[config.mk]
export PLATFORM = ihp-sg13g2
export DESIGN_NAME = lcd_arbiter_flat
export DESIGN_NICKNAME = d
export VERILOG_FILES = /design/src/rtl/lcd_arbiter_if.sv /design/src/rtl/lcd_arbiter.sv /design/src/flat_wrapper.sv
export SDC_FILE = /design/constraint.sdc
export NUM_CORES = 1
export LEC_CHECK = 0
export BUFFER_PORTS_ARGS = -buffer_cell sg13g2_buf_4
export CAP_MARGIN = 40
export CORE_AREA = 22 22 125 118
export DETAILED_ROUTE_END_ITERATION = 10
export DIE_AREA = 0 0 147 140
export HOLD_SLACK_MARGIN = 0.1
export PLACE_DENSITY_LB_ADDON = 0.1
export SYNTH_ARGS = -nofsm -noshare
export SYNTH_HDL_FRONTEND = slang
export SYNTH_SLANG_ARGS = --single-unit
[constraint.sdc]
create_clock -name clk_ctrl -period 1.2 [get_ports clk_ctrl]
set_input_delay 0.24 -clock clk_ctrl [delete_from_list [all_inputs] [get_ports clk_ctrl]]
set_output_delay 0.24 -clock clk_ctrl [all_outputs]
set_load 0.03 [all_outputs]
[src/rtl/lcd_arbiter_if.sv]
// Bundle of the two client command words, the grant/ack handshake and the
// single word path toward the LCD instruction engine.
interface lcd_arbiter_if #(
  parameter int LCD_DATA_BIT_WIDTH              = 8,
  parameter int LCD_ROW_COUNT_BIT_WIDTH         = 6,
  parameter int LCD_ADDR_Y_COUNT_BIT_WIDTH      = 6,
  parameter int LCD_ADDR_X_COUNT_BIT_WIDTH      = 3,
  parameter int LCD_DATA_ACTION_COUNT_BIT_WIDTH = 2
);
  logic [1:0] req;
  logic [1:0] lock;
  logic [1:0] gnt;
  logic [1:0] ack;
  logic       timeout_err;

  logic [LCD_DATA_BIT_WIDTH-1:0]              c0_data, c1_data;
  logic [LCD_ROW_COUNT_BIT_WIDTH-1:0]         c0_start_line, c1_start_line;
  logic [LCD_ADDR_Y_COUNT_BIT_WIDTH-1:0]      c0_addr_y, c1_addr_y;
  logic [LCD_ADDR_X_COUNT_BIT_WIDTH-1:0]      c0_addr_x, c1_addr_x;
  logic [LCD_DATA_ACTION_COUNT_BIT_WIDTH-1:0] c0_action, c1_action;

  logic                                       instr_busy;
  logic                                       data_busy;
  logic [LCD_DATA_BIT_WIDTH-1:0]              data;
  logic [LCD_ROW_COUNT_BIT_WIDTH-1:0]         start_line;
  logic [LCD_ADDR_Y_COUNT_BIT_WIDTH-1:0]      addr_y;
  logic [LCD_ADDR_X_COUNT_BIT_WIDTH-1:0]      addr_x;
  logic [LCD_DATA_ACTION_COUNT_BIT_WIDTH-1:0] data_action;

  modport slave (
    input  req, lock,
    input  c0_data, c1_data, c0_start_line, c1_start_line,
    input  c0_addr_y, c1_addr_y, c0_addr_x, c1_addr_x, c0_action, c1_action,
    input  instr_busy,
    output gnt, ack, timeout_err,
    output data_busy, data, start_line, addr_y, addr_x, data_action
  );

  modport master (
    output req, lock,
    output c0_data, c1_data, c0_start_line, c1_start_line,
    output c0_addr_y, c1_addr_y, c0_addr_x, c1_addr_x, c0_action, c1_action,
    output instr_busy,
    input  gnt, ack, timeout_err,
    input  data_busy, data, start_line, addr_y, addr_x, data_action
  );
endinterface

[src/rtl/lcd_arbiter.sv]
// Two-client arbiter in front of the LCD instruction engine: round-robin ties,
// locked bursts, accept timeout, one registered command word at a time.
module lcd_arbiter #(
  parameter int ACCEPT_TIMEOUT                  = 4095,
  parameter int LCD_DATA_BIT_WIDTH              = 8,
  parameter int LCD_ROW_COUNT_BIT_WIDTH         = 6,
  parameter int LCD_ADDR_Y_COUNT_BIT_WIDTH      = 6,
  parameter int LCD_ADDR_X_COUNT_BIT_WIDTH      = 3,
  parameter int LCD_DATA_ACTION_COUNT_BIT_WIDTH = 2,
  parameter logic [LCD_DATA_ACTION_COUNT_BIT_WIDTH-1:0] LCD_DATA_ACTION_WRITE_DATA = 1
) (
  input logic         clk_ctrl,
  input logic         reset,
  lcd_arbiter_if.slave bus
);
  localparam logic [1:0]  IDLE          = 2'd0;
  localparam logic [1:0]  WAIT_ACCEPT   = 2'd1;
  localparam logic [1:0]  WAIT_DONE     = 2'd2;
  localparam logic [11:0] TIMEOUT_LIMIT = 12'(ACCEPT_TIMEOUT);

  logic [1:0]  state_reg;
  logic [1:0]  gnt_reg, ack_reg;
  logic        timeout_reg;
  logic        last_reg, winner_reg;
  logic        owner_valid_reg, owner_reg;
  logic [11:0] count_reg;
  logic        data_busy_reg;

  logic [LCD_DATA_BIT_WIDTH-1:0]              data_reg;
  logic [LCD_ROW_COUNT_BIT_WIDTH-1:0]         start_line_reg;
  logic [LCD_ADDR_Y_COUNT_BIT_WIDTH-1:0]      addr_y_reg;
  logic [LCD_ADDR_X_COUNT_BIT_WIDTH-1:0]      addr_x_reg;
  logic [LCD_DATA_ACTION_COUNT_BIT_WIDTH-1:0] action_reg;

  logic [LCD_DATA_BIT_WIDTH-1:0]              cl_data       [2];
  logic [LCD_ROW_COUNT_BIT_WIDTH-1:0]         cl_start_line [2];
  logic [LCD_ADDR_Y_COUNT_BIT_WIDTH-1:0]      cl_addr_y     [2];
  logic [LCD_ADDR_X_COUNT_BIT_WIDTH-1:0]      cl_addr_x     [2];
  logic [LCD_DATA_ACTION_COUNT_BIT_WIDTH-1:0] cl_action     [2];

  logic       owner_locked;
  logic       win_valid, win_idx;
  logic [1:0] win_onehot;

  assign cl_data[0]       = bus.c0_data;
  assign cl_data[1]       = bus.c1_data;
  assign cl_start_line[0] = bus.c0_start_line;
  assign cl_start_line[1] = bus.c1_start_line;
  assign cl_addr_y[0]     = bus.c0_addr_y;
  assign cl_addr_y[1]     = bus.c1_addr_y;
  assign cl_addr_x[0]     = bus.c0_addr_x;
  assign cl_addr_x[1]     = bus.c1_addr_x;
  assign cl_action[0]     = bus.c0_action;
  assign cl_action[1]     = bus.c1_action;

  assign owner_locked = owner_valid_reg && bus.lock[owner_reg];

  // A locked owner blocks the other client even while its own req is low.
  always_comb begin
    win_valid = 1'b0;
    win_idx   = 1'b0;
    if (owner_locked) begin
      win_valid = bus.req[owner_reg];
      win_idx   = owner_reg;
    end else begin
      unique case (bus.req)
        2'b01:   begin win_valid = 1'b1; win_idx = 1'b0;      end
        2'b10:   begin win_valid = 1'b1; win_idx = 1'b1;      end
        2'b11:   begin win_valid = 1'b1; win_idx = ~last_reg; end
        default: begin win_valid = 1'b0; win_idx = 1'b0;      end
      endcase
    end
  end

  for (genvar gi = 0; gi < 2; gi++) begin : g_onehot
    assign win_onehot[gi] = win_valid && (win_idx == 1'(gi));
  end

  always_ff @(posedge clk_ctrl) begin
    if (reset) begin
      state_reg       <= IDLE;
      gnt_reg         <= 2'b00;
      ack_reg         <= 2'b00;
      timeout_reg     <= 1'b0;
      last_reg        <= 1'b1;
      winner_reg      <= 1'b0;
      owner_valid_reg <= 1'b0;
      owner_reg       <= 1'b0;
      count_reg       <= '0;
      data_busy_reg   <= 1'b1;
      data_reg        <= '0;
      start_line_reg  <= '0;
      addr_y_reg      <= '0;
      addr_x_reg      <= '0;
      action_reg      <= LCD_DATA_ACTION_WRITE_DATA;
    end else begin
      ack_reg     <= 2'b00;
      timeout_reg <= 1'b0;
      case (state_reg)
        IDLE: begin
          if (!bus.instr_busy) begin
            if (!owner_locked) owner_valid_reg <= 1'b0;
            if (win_valid) begin
              data_reg       <= cl_data[win_idx];
              start_line_reg <= cl_start_line[win_idx];
              addr_y_reg     <= cl_addr_y[win_idx];
              addr_x_reg     <= cl_addr_x[win_idx];
              action_reg     <= cl_action[win_idx];
              gnt_reg        <= win_onehot;
              last_reg       <= win_idx;
              winner_reg     <= win_idx;
              data_busy_reg  <= 1'b0;
              count_reg      <= '0;
              state_reg      <= WAIT_ACCEPT;
            end
          end
        end
        WAIT_ACCEPT: begin
          // Accept beats a coincident timeout.
          if (bus.instr_busy) begin
            data_busy_reg   <= 1'b1;
            ack_reg         <= gnt_reg;
            owner_valid_reg <= bus.lock[winner_reg];
            owner_reg       <= winner_reg;
            state_reg       <= WAIT_DONE;
          end else if (count_reg == TIMEOUT_LIMIT) begin
            data_busy_reg   <= 1'b1;
            timeout_reg     <= 1'b1;
            gnt_reg         <= 2'b00;
            owner_valid_reg <= 1'b0;
            state_reg       <= IDLE;
          end else begin
            count_reg <= count_reg + 12'd1;
          end
        end
        WAIT_DONE: begin
          if (!bus.instr_busy) begin
            gnt_reg   <= 2'b00;
            state_reg <= IDLE;
          end
        end
        default: state_reg <= IDLE;
      endcase
    end
  end

  assign bus.gnt         = gnt_reg;
  assign bus.ack         = ack_reg;
  assign bus.timeout_err = timeout_reg;
  assign bus.data_busy   = data_busy_reg;
  assign bus.data        = data_reg;
  assign bus.start_line  = start_line_reg;
  assign bus.addr_y      = addr_y_reg;
  assign bus.addr_x      = addr_x_reg;
  assign bus.data_action = action_reg;
endmodule

[src/flat_wrapper.sv]
// flat-port wrapper written by rule: the top's interface ports become plain ports
module lcd_arbiter_flat 
#(
  parameter int ACCEPT_TIMEOUT                  = 4095,
  parameter int LCD_DATA_BIT_WIDTH              = 8,
  parameter int LCD_ROW_COUNT_BIT_WIDTH         = 6,
  parameter int LCD_ADDR_Y_COUNT_BIT_WIDTH      = 6,
  parameter int LCD_ADDR_X_COUNT_BIT_WIDTH      = 3,
  parameter int LCD_DATA_ACTION_COUNT_BIT_WIDTH = 2,
  parameter logic [LCD_DATA_ACTION_COUNT_BIT_WIDTH-1:0] LCD_DATA_ACTION_WRITE_DATA = 1
)
  (clk_ctrl, reset, bus_req, bus_lock, bus_c0_data, bus_c1_data, bus_c0_start_line, bus_c1_start_line, bus_c0_addr_y, bus_c1_addr_y, bus_c0_addr_x, bus_c1_addr_x, bus_c0_action, bus_c1_action, bus_instr_busy, bus_gnt, bus_ack, bus_timeout_err, bus_data_busy, bus_data, bus_start_line, bus_addr_y, bus_addr_x, bus_data_action);
  lcd_arbiter_if #(.LCD_DATA_BIT_WIDTH(LCD_DATA_BIT_WIDTH), .LCD_ROW_COUNT_BIT_WIDTH(LCD_ROW_COUNT_BIT_WIDTH), .LCD_ADDR_Y_COUNT_BIT_WIDTH(LCD_ADDR_Y_COUNT_BIT_WIDTH), .LCD_ADDR_X_COUNT_BIT_WIDTH(LCD_ADDR_X_COUNT_BIT_WIDTH), .LCD_DATA_ACTION_COUNT_BIT_WIDTH(LCD_DATA_ACTION_COUNT_BIT_WIDTH)) bus_i ();
  input logic clk_ctrl;
  input logic reset;
  input wire logic [$bits(bus_i.req)-1:0] bus_req;
  input wire logic [$bits(bus_i.lock)-1:0] bus_lock;
  input wire logic [$bits(bus_i.c0_data)-1:0] bus_c0_data;
  input wire logic [$bits(bus_i.c1_data)-1:0] bus_c1_data;
  input wire logic [$bits(bus_i.c0_start_line)-1:0] bus_c0_start_line;
  input wire logic [$bits(bus_i.c1_start_line)-1:0] bus_c1_start_line;
  input wire logic [$bits(bus_i.c0_addr_y)-1:0] bus_c0_addr_y;
  input wire logic [$bits(bus_i.c1_addr_y)-1:0] bus_c1_addr_y;
  input wire logic [$bits(bus_i.c0_addr_x)-1:0] bus_c0_addr_x;
  input wire logic [$bits(bus_i.c1_addr_x)-1:0] bus_c1_addr_x;
  input wire logic [$bits(bus_i.c0_action)-1:0] bus_c0_action;
  input wire logic [$bits(bus_i.c1_action)-1:0] bus_c1_action;
  input wire logic [$bits(bus_i.instr_busy)-1:0] bus_instr_busy;
  output wire logic [$bits(bus_i.gnt)-1:0] bus_gnt;
  output wire logic [$bits(bus_i.ack)-1:0] bus_ack;
  output wire logic [$bits(bus_i.timeout_err)-1:0] bus_timeout_err;
  output wire logic [$bits(bus_i.data_busy)-1:0] bus_data_busy;
  output wire logic [$bits(bus_i.data)-1:0] bus_data;
  output wire logic [$bits(bus_i.start_line)-1:0] bus_start_line;
  output wire logic [$bits(bus_i.addr_y)-1:0] bus_addr_y;
  output wire logic [$bits(bus_i.addr_x)-1:0] bus_addr_x;
  output wire logic [$bits(bus_i.data_action)-1:0] bus_data_action;
  assign bus_i.req = bus_req;
  assign bus_i.lock = bus_lock;
  assign bus_i.c0_data = bus_c0_data;
  assign bus_i.c1_data = bus_c1_data;
  assign bus_i.c0_start_line = bus_c0_start_line;
  assign bus_i.c1_start_line = bus_c1_start_line;
  assign bus_i.c0_addr_y = bus_c0_addr_y;
  assign bus_i.c1_addr_y = bus_c1_addr_y;
  assign bus_i.c0_addr_x = bus_c0_addr_x;
  assign bus_i.c1_addr_x = bus_c1_addr_x;
  assign bus_i.c0_action = bus_c0_action;
  assign bus_i.c1_action = bus_c1_action;
  assign bus_i.instr_busy = bus_instr_busy;
  assign bus_gnt = bus_i.gnt;
  assign bus_ack = bus_i.ack;
  assign bus_timeout_err = bus_i.timeout_err;
  assign bus_data_busy = bus_i.data_busy;
  assign bus_data = bus_i.data;
  assign bus_start_line = bus_i.start_line;
  assign bus_addr_y = bus_i.addr_y;
  assign bus_addr_x = bus_i.addr_x;
  assign bus_data_action = bus_i.data_action;
  lcd_arbiter #(.ACCEPT_TIMEOUT(ACCEPT_TIMEOUT), .LCD_DATA_BIT_WIDTH(LCD_DATA_BIT_WIDTH), .LCD_ROW_COUNT_BIT_WIDTH(LCD_ROW_COUNT_BIT_WIDTH), .LCD_ADDR_Y_COUNT_BIT_WIDTH(LCD_ADDR_Y_COUNT_BIT_WIDTH), .LCD_ADDR_X_COUNT_BIT_WIDTH(LCD_ADDR_X_COUNT_BIT_WIDTH), .LCD_DATA_ACTION_COUNT_BIT_WIDTH(LCD_DATA_ACTION_COUNT_BIT_WIDTH), .LCD_DATA_ACTION_WRITE_DATA(LCD_DATA_ACTION_WRITE_DATA)) u_core (.clk_ctrl(clk_ctrl), .reset(reset), .bus(bus_i));
endmodule
# Word-level counts from Yosys, hierarchy flattened
# Index checks and enable logic that the tools add are counted.
# totals
ff_bits,49
output_inout_bits,31
inputBits,57
word_cells,106
# classes
n_bitwise,5
addsub,1
n_mux,52
n_reduce_logical,16
order_cmp,3
eq_ne,14
# ops
cell,count
$mux W12,4
$mux W6,6
$mux W2,12
$mux W8,3
$pmux W12 S2,1
$mux W1,18
$add A12 B1 Y12 const B,1
$eq A12 B12 Y1 const B,1
$pmux W2 S3,2
$reduce_and A4 Y1,3
$ne A2 B2 Y1 const B,5
$reduce_and A5 Y1,2
$mux W3,3
$eq A2 B2 Y1 const B,3
$pmux W1 S2,3
$reduce_or A3 Y1,2
$eq A2 B1 Y1 const B,2
$lt A1 B2 Y1 const B,2
$ne A2 B1 Y1 const B,2
$not A1 Y1,4
$logic_and A1 B1 Y1,3
$ne A3 B2 Y1 const B,1
$reduce_and A3 Y1,1
$reduce_bool A3 Y1,1
6 further kinds,6

# Logic depth before layout (Yosys ltp)
# Gate-level depths: netlist of run 1.
# logic_depth
ltp_word,9
mapped_depth,7
ltp_nobuf,5

# Worst setup path before layout of run 1
# OpenSTA, ideal clock, no wires.
# synth_timing
kind,input -> register
start,input port bus_lock[0]
end,"register u_core.addr_y_reg[0], in the netlist u_core.bus.addr_y[0]"
cell_stages,7
t_required_ns,1.081
n_path_buf,2
path_slack_ns,0.121
t_arrival_ns,0.960
setup_time_ns,0.119
path_cell_list,a22oi_1 -> a221oi_1 -> buf_4 -> buf_8 -> mux2_1 -> nor2_1 -> nor2_1
# synth_between
elab_chain_len,8
elab_cells_between_ends,10
classes_between,mux (7); bitwise (1); reduce/logical (2)
# synth_lines
element,line_no,rtl
"start, declared",flat_wrapper.sv:17,input wire logic [$bits(bus_i.lock)-1:0] bus_lock;
$mux W1 (implied by the code) (*) (2 in series),lcd_arbiter.sv:56,assign owner_locked = owner_valid_reg && bus.lock[owner_reg];
$logic_and A1 B1 Y1 (*),lcd_arbiter.sv:56,
$mux W1,lcd_arbiter.sv:62,if (owner_locked) begin
$not A1 Y2 (implied by the code),lcd_arbiter.sv:106,addr_y_reg <= cl_addr_y[win_idx];
$mux W6 (implied by the code) (3 in series),lcd_arbiter.sv:106,
"end signal, assigned",lcd_arbiter.sv:106,
"end, declared",lcd_arbiter.sv:31,logic [LCD_ADDR_Y_COUNT_BIT_WIDTH-1:0] addr_y_reg;
# Mark *: on every way between the ends. The rest lies on a longest branch, timed or not. The select of a mux whose other input is x is not followed.
# A chain may end at the register's enable or synchronous reset.

# Worst setup path in the final report of run 1
# layout_timing
start,register u_core.owner_valid_reg
end,"register u_core.data_reg[4], in the netlist u_core.bus.data[4]"
# layout_between
elab_chain_len,6
elab_cells_between_ends,8
classes_between,mux (5); bitwise (1); reduce/logical (2)
# layout_lines
element,line_no,rtl
"start, declared",lcd_arbiter.sv:25,"logic owner_valid_reg, owner_reg;"
"start signal, assigned",lcd_arbiter.sv:123,owner_valid_reg <= bus.lock[winner_reg];
$logic_and A1 B1 Y1 (*),lcd_arbiter.sv:56,
$mux W1,lcd_arbiter.sv:62,
$not A1 Y2 (implied by the code),lcd_arbiter.sv:104,data_reg <= cl_data[win_idx];
$mux W8 (implied by the code) (3 in series),lcd_arbiter.sv:104,
"end signal, assigned",lcd_arbiter.sv:104,
"end, declared",lcd_arbiter.sv:29,logic [LCD_DATA_BIT_WIDTH-1:0] data_reg;
# Marked as above.

==> impl_metrics.env, run 1 <==
export IMPL_status="complete, no violations"
export IMPL_post_route_period_util_pct=95.8
export IMPL_p_int_uw=2940
export IMPL_dp_slack_ns=-0.111
export IMPL_synth_area_leader_cell="dfrbpq_1"
export IMPL_largest_register_ffs=12
export IMPL_yosys_warnings=1
export IMPL_first_global_vias=2606
export IMPL_cts_buffers=9
export IMPL_drive_above_1_share_pct=27.3
export IMPL_syn_to_final_growth_pct=43.3
export IMPL_synthCells=297
export IMPL_grt_max_degree=9
export IMPL_place_area_um2=6780
export IMPL_start_util_pct=50.8
export IMPL_num_vias=2527
export IMPL_clk_path_buf_depth=2
export IMPL_p_sw_share_pct=19.4
export IMPL_p_clk_share_pct=18.1
export IMPL_drv_slew=0
export IMPL_multi_input_area_um2=2270
export IMPL_hold_viol=0
export IMPL_leakage_uw=0.211
export IMPL_finalWorstSetupSlack_ns=0.0500
export IMPL_die_h_um=140
export IMPL_dp_cells=466
export IMPL_skew_ns=0.00805
export IMPL_rows=25
export IMPL_fillers=473
export IMPL_clk_pin_slew_worst_paths_ns=0.05
export IMPL_post_drt_wl_per_cell_um=22.2
export IMPL_synth_cell_area_um2=4930
export IMPL_via_per_inst=5.16
export IMPL_tightest_slew_ns=0.274
export IMPL_grt_pass1_wl_um=16900
export IMPL_seq_power_share_pct=64.4
export IMPL_cts_tree="done"
export IMPL_hp_class="primary input to register"
export IMPL_nNetsFinal=542
export IMPL_seqCellArea_um2=2400
export IMPL_coreArea_um2=9710
export IMPL_final_cell_area_um2=7070
export IMPL_seq_area_frac_synth_pct=48.7
export IMPL_finalWeightedCongestion=0.550
export IMPL_synth_commonest_cells="nor2_1, dfrbpq_1, o21ai_1, mux2_1, nand2_1"
export IMPL_antenna_found_initial=0
export IMPL_p_sw_uw=707
export IMPL_drtIter0Drc=114
export IMPL_fmax_mhz=870
export IMPL_syn_avg_cell_area_um2=16.6
export IMPL_pwr_share_comb_pct=17.5
export IMPL_synth_most_common_cell="nor2_1"
export IMPL_port_buffers=87
export IMPL_ctsRootBufferMaster="buf_4"
export IMPL_max_slew_margin_pct=89.1
export IMPL_worstSetupStartpointType="register"
export IMPL_taps=0
export IMPL_synth_cell_types=28
export IMPL_total_power_uw=3650
export IMPL_antennaDiodeCount=0
export IMPL_synth_top_area_share_pct=48.7
export IMPL_cts_sinks=49
export IMPL_place_hpwl_um=8880
export IMPL_drv_fanout=0
export IMPL_critical_path_max_fanout=8
export IMPL_die_area_um2=20600
export IMPL_setup_viol=0
export IMPL_ant_nets=0
export IMPL_cts_hold_buf=0
export IMPL_htree_levels=3
export IMPL_required_ns=1.31
export IMPL_final_cells=490
export IMPL_synth_seq_cells=49
export IMPL_cp_end_kind="register"
export IMPL_rsz0062_at_grt="yes"
export IMPL_fp_dieW_um=147
export IMPL_drcViolationCount=0
export IMPL_io_pins=88
export IMPL_cp_arrival_ns=1.26
export IMPL_crit_type="register to register"
export IMPL_ir_drop_mv=5.11
export IMPL_powerDensity_nw_per_um2=516
export IMPL_synthFlopType="dfrbpq_1"
export IMPL_grt_use_total_pct=7.21
export IMPL_clock_latency_ns=0.23
export IMPL_routed_wl_um=10900
export IMPL_first_pass_iters=4
export IMPL_layout_min_cycle_time_ns=1.15
export IMPL_grt_remaining_overflow=0
export IMPL_maxCapViolCount=0
export IMPL_ys_top_cells_by_area="dfrbpq_1, mux2_1, o21ai_1, nor2_1, buf_8"
==> routing by layer <==
layer / vias up / wire length [um] / global-route usage (%)
Metal2: 1104 / 6220 / 19.0
Metal3: 27 / 4550 / 10.9
Metal5: - / 0 / 0
Metal1: 1396 / - / -
Metal4: 0 / 96 / 0
==> kinds of logic after synthesis <==
| family | synth area share [%] |
|---|---|
| buffers and inverters | 5.85 |
| AO/OA/AOI/OAI | 12.5 |
| multiplexers | 10.3 |
| flip-flops | 48.7 |
| other | 0.147 |
| XOR/XNOR | 0.294 |
| AND/OR/NAND/NOR | 22.3 |
==> timing repair <==
item                       in CTS  in global routing
resized for setup               1                 14
setup endpoints to repair       1                 25
setup buffers                   1                  7
pin swaps                       0                  4
==> per-stage QoR <==
step | setup TNS [ns] | utilization, % | hold slack [ns]
3_5_place_dp | -1.75 | 69.9 | 0.291
6_report | 0 | 72.8 | 0.171
2_1_floorplan | 0 | - | 0.272
3_3_place_gp | -0.999 | 69.9 | 0.290
5_1_grt | -0.0364 | 72.8 | 0.157
4_1_cts | 0 | 71.7 | 0.162
==> critical path, cell delays in order (launching register included) <==
cell and delay (ns):
dfrbpq_2 0.20, buf_1 0.08, and3_1 0.08, a221oi_1 0.15
buf_4 0.18, buf_8 0.09, mux2_1 0.15, nor2_1 0.05
nor2_1 0.04
==> path summary, 6_finish.rpt <==
kind | from | to | slack, ns | cells past startpoint
setup / recovery | u_core.owner_valid_reg | u_core.bus.data[4] | 0.05 | 8
hold / removal | reset | u_core.count_reg[11] | 0.17 | 2
setup reg to reg | u_core.owner_valid_reg | u_core.bus.data[4] | 0.05 | 8
hold reg to reg | u_core.bus.gnt[1] | u_core.bus.ack[1] | 0.30 | 1
==> power by group through the flow <==
stage               sequential, uW  clock [uW]  combinational [uW]
finish                        2350         660                 640
global route                  2350         726                 695
CTS                           2350         681                 630
detailed placement            2380           0                 626
global placement              2380           0                 617
floorplan                     2450           0                 272
==> final cells by class <==
class / count / area share (%)
Clock inverter: 7 / 0.539
Inverter: 5 / 0.385
Sequential cell: 49 / 34.0
Timing Repair Buffer: 147 / 26.1
Clock buffer: 9 / 1.85
Tie cell: 49 / 5.03
Multi-Input combinational cell: 224 / 32.1
==> placed cells by master, fill, tap and decap left out, drive strengths merged, types with 5 or more instances in the layout <==
| master | n |
|---|---|
| mux2 | 28 |
| nand3 | 7 |
| nor2b | 8 |
| nand2b | 5 |
| and2 | 7 |
| o21ai | 47 |
| inv | 12 |
| dfrbpq | 49 |
| nand4 | 5 |
| nor2 | 58 |
| nand2 | 21 |
| and3 | 5 |
| nor3 | 8 |
| buf | 156 |
| tiehi | 49 |
| a21oi | 10 |
No activity file was read; power rests on OpenSTA's default activity.
==> run 2, diff against run 1 <==
--- a/config.mk
+++ b/config.mk
@@ -12,6 +12,7 @@
 export DIE_AREA = 0 0 147 140
 export HOLD_SLACK_MARGIN = 0.1
 export PLACE_DENSITY_LB_ADDON = 0.1
+export RECOVER_POWER = 100
 export SYNTH_ARGS = -nofsm -noshare
 export SYNTH_HDL_FRONTEND = slang
 export SYNTH_SLANG_ARGS = --single-unit
==> impl_metrics.env, run 2 (synthesis results as in run 1) <==
export IMPL_clk_path_buf_depth=2
export IMPL_fin_util_pct=69.9
export IMPL_first_global_vias=2606
export IMPL_drcViolationCount=0
export IMPL_post_drt_wl_per_cell_um=22.3
export IMPL_drtIter0Drc=126
export IMPL_nNetsFinal=542
export IMPL_htree_levels=3
export IMPL_status="complete, no violations"
export IMPL_fillers=503
export IMPL_start_util_pct=50.8
export IMPL_drv_fanout=0
export IMPL_total_power_uw=3580
export IMPL_leakage_uw=0.218
export IMPL_fmax_mhz=858
export IMPL_grt_use_total_pct=7.21
export IMPL_powerDensity_nw_per_um2=528
export IMPL_layout_min_cycle_time_ns=1.17
export IMPL_io_pins=88
export IMPL_required_ns=1.31
export IMPL_antennaDiodeCount=0
export IMPL_place_hpwl_um=8880
export IMPL_clk_pin_slew_worst_paths_ns=0.05
export IMPL_via_per_inst=5.17
export IMPL_dp_cells=466
export IMPL_first_pass_iters=4
export IMPL_cts_buffers=9
export IMPL_ant_nets=0
export IMPL_syn_to_final_growth_pct=37.6
export IMPL_reg2reg_depth=8
export IMPL_largest_register_ffs=12
export IMPL_taps=0
export IMPL_die_area_um2=20600
export IMPL_final_common_cell="buf_1"
export IMPL_coreArea_um2=9710
export IMPL_die_h_um=140
export IMPL_post_route_period_util_pct=97.1
export IMPL_worstSetupStartpointType="register"
export IMPL_grt_remaining_overflow=0
export IMPL_antenna_found_initial=0
export IMPL_ctsRootBufferMaster="buf_4"
export IMPL_critPathLaunch="u_core.owner_valid_reg"
export IMPL_hp_class="primary input to register"
export IMPL_finalWeightedCongestion=0.550
export IMPL_cts_sinks=49
export IMPL_clock_latency_ns=0.22
export IMPL_crit_type="register to register"
export IMPL_hp_start="reset"
export IMPL_rows=25
export IMPL_maxCapViolCount=0
export IMPL_grt_pass1_wl_um=16900
export IMPL_max_slew_margin_pct=91.1
export IMPL_layout_common_cells="buf_1, buf_4, nor2_1, tiehi"
export IMPL_grt_max_degree=9
export IMPL_ir_drop_mv=6.34
export IMPL_cp_arrival_ns=1.28
export IMPL_cts_tree="done"
export IMPL_num_vias=2534
export IMPL_drv_slew=0
export IMPL_port_buffers=87
export IMPL_tightest_slew_ns=0.223
export IMPL_hold_slack_ns=0.173
export IMPL_routed_wl_um=10900
export IMPL_hold_viol=0
export IMPL_fp_dieW_um=147
export IMPL_hold_depth=2
export IMPL_rsz0062_at_grt="yes"
export IMPL_final_cells=490
export IMPL_critical_path_max_fanout=3
export IMPL_setup_viol=0
export IMPL_skew_ns=0.00816
export IMPL_r2r_start="u_core.owner_valid_reg"
export IMPL_r2r_slack_ns=0.03
export IMPL_cp_end_kind="register"
export IMPL_drive_above_1_share_pct=19.4
[run 2: path summary, 6_finish.rpt]
path,to
setup / recovery,u_core.bus.addr_y[2]
hold / removal,u_core.count_reg[11]
setup reg to reg,u_core.bus.addr_y[2]
hold reg to reg,u_core.bus.ack[1]
[run 2: worst max-delay path, cell delays in order (launching register included)]
cell and delay (ns):
dfrbpq_2 0.20, buf_1 0.08, and3_1 0.08, a221oi_1 0.15, buf_2 0.16, buf_1 0.11
mux2_1 0.17, nor2_1 0.07, nor2_1 0.05
[run 2: through the flow]
step	setup TNS [ns]	area (um^2)	setup slack, ns
floorplan	0	5280	0.121
finish	0	6790	0.0343
CTS	0	6960	0.000945
detailed placement	-1.75	6780	-0.111
global route	-0.0626	6790	-0.0132
global placement	-0.999	6780	-0.0569
[run 2: layout make-up]
type                            instances  area [um^2]  area share (%)
Multi-Input combinational cell        224         2260            33.3
Clock buffer                            9          131            1.92
Inverter                                5         27.2           0.401
Sequential cell                        49         2400            35.4
Tie cell                               49          356            5.24
Timing Repair Buffer                  147         1570            23.2
Clock inverter                          7         38.1           0.561
[run 2: report_power, final]
| group | internal (uW) | switching [uW] | total, uW |
|---|---|---|---|
| Combinational | 276 | 301 | 578 |
| Sequential | 2310 | 34.1 | 2340 |
| Clock | 294 | 365 | 660 |
[run 2: timing repair]
action	CTS	global route
hold buffers	0	0
pin swaps	0	4
endpoints found under the setup margin	1	25
gates resized for setup	1	14
hold endpoints to repair	0	0
setup buffers	1	7
[run 2: layer usage]
metal,vias up,routed length [um],GRT usage (%)
Metal4,0,127,0
Metal2,1103,6210,19.0
Metal5,-,0,0
Metal3,37,4600,10.9
Metal1,1394,-,-
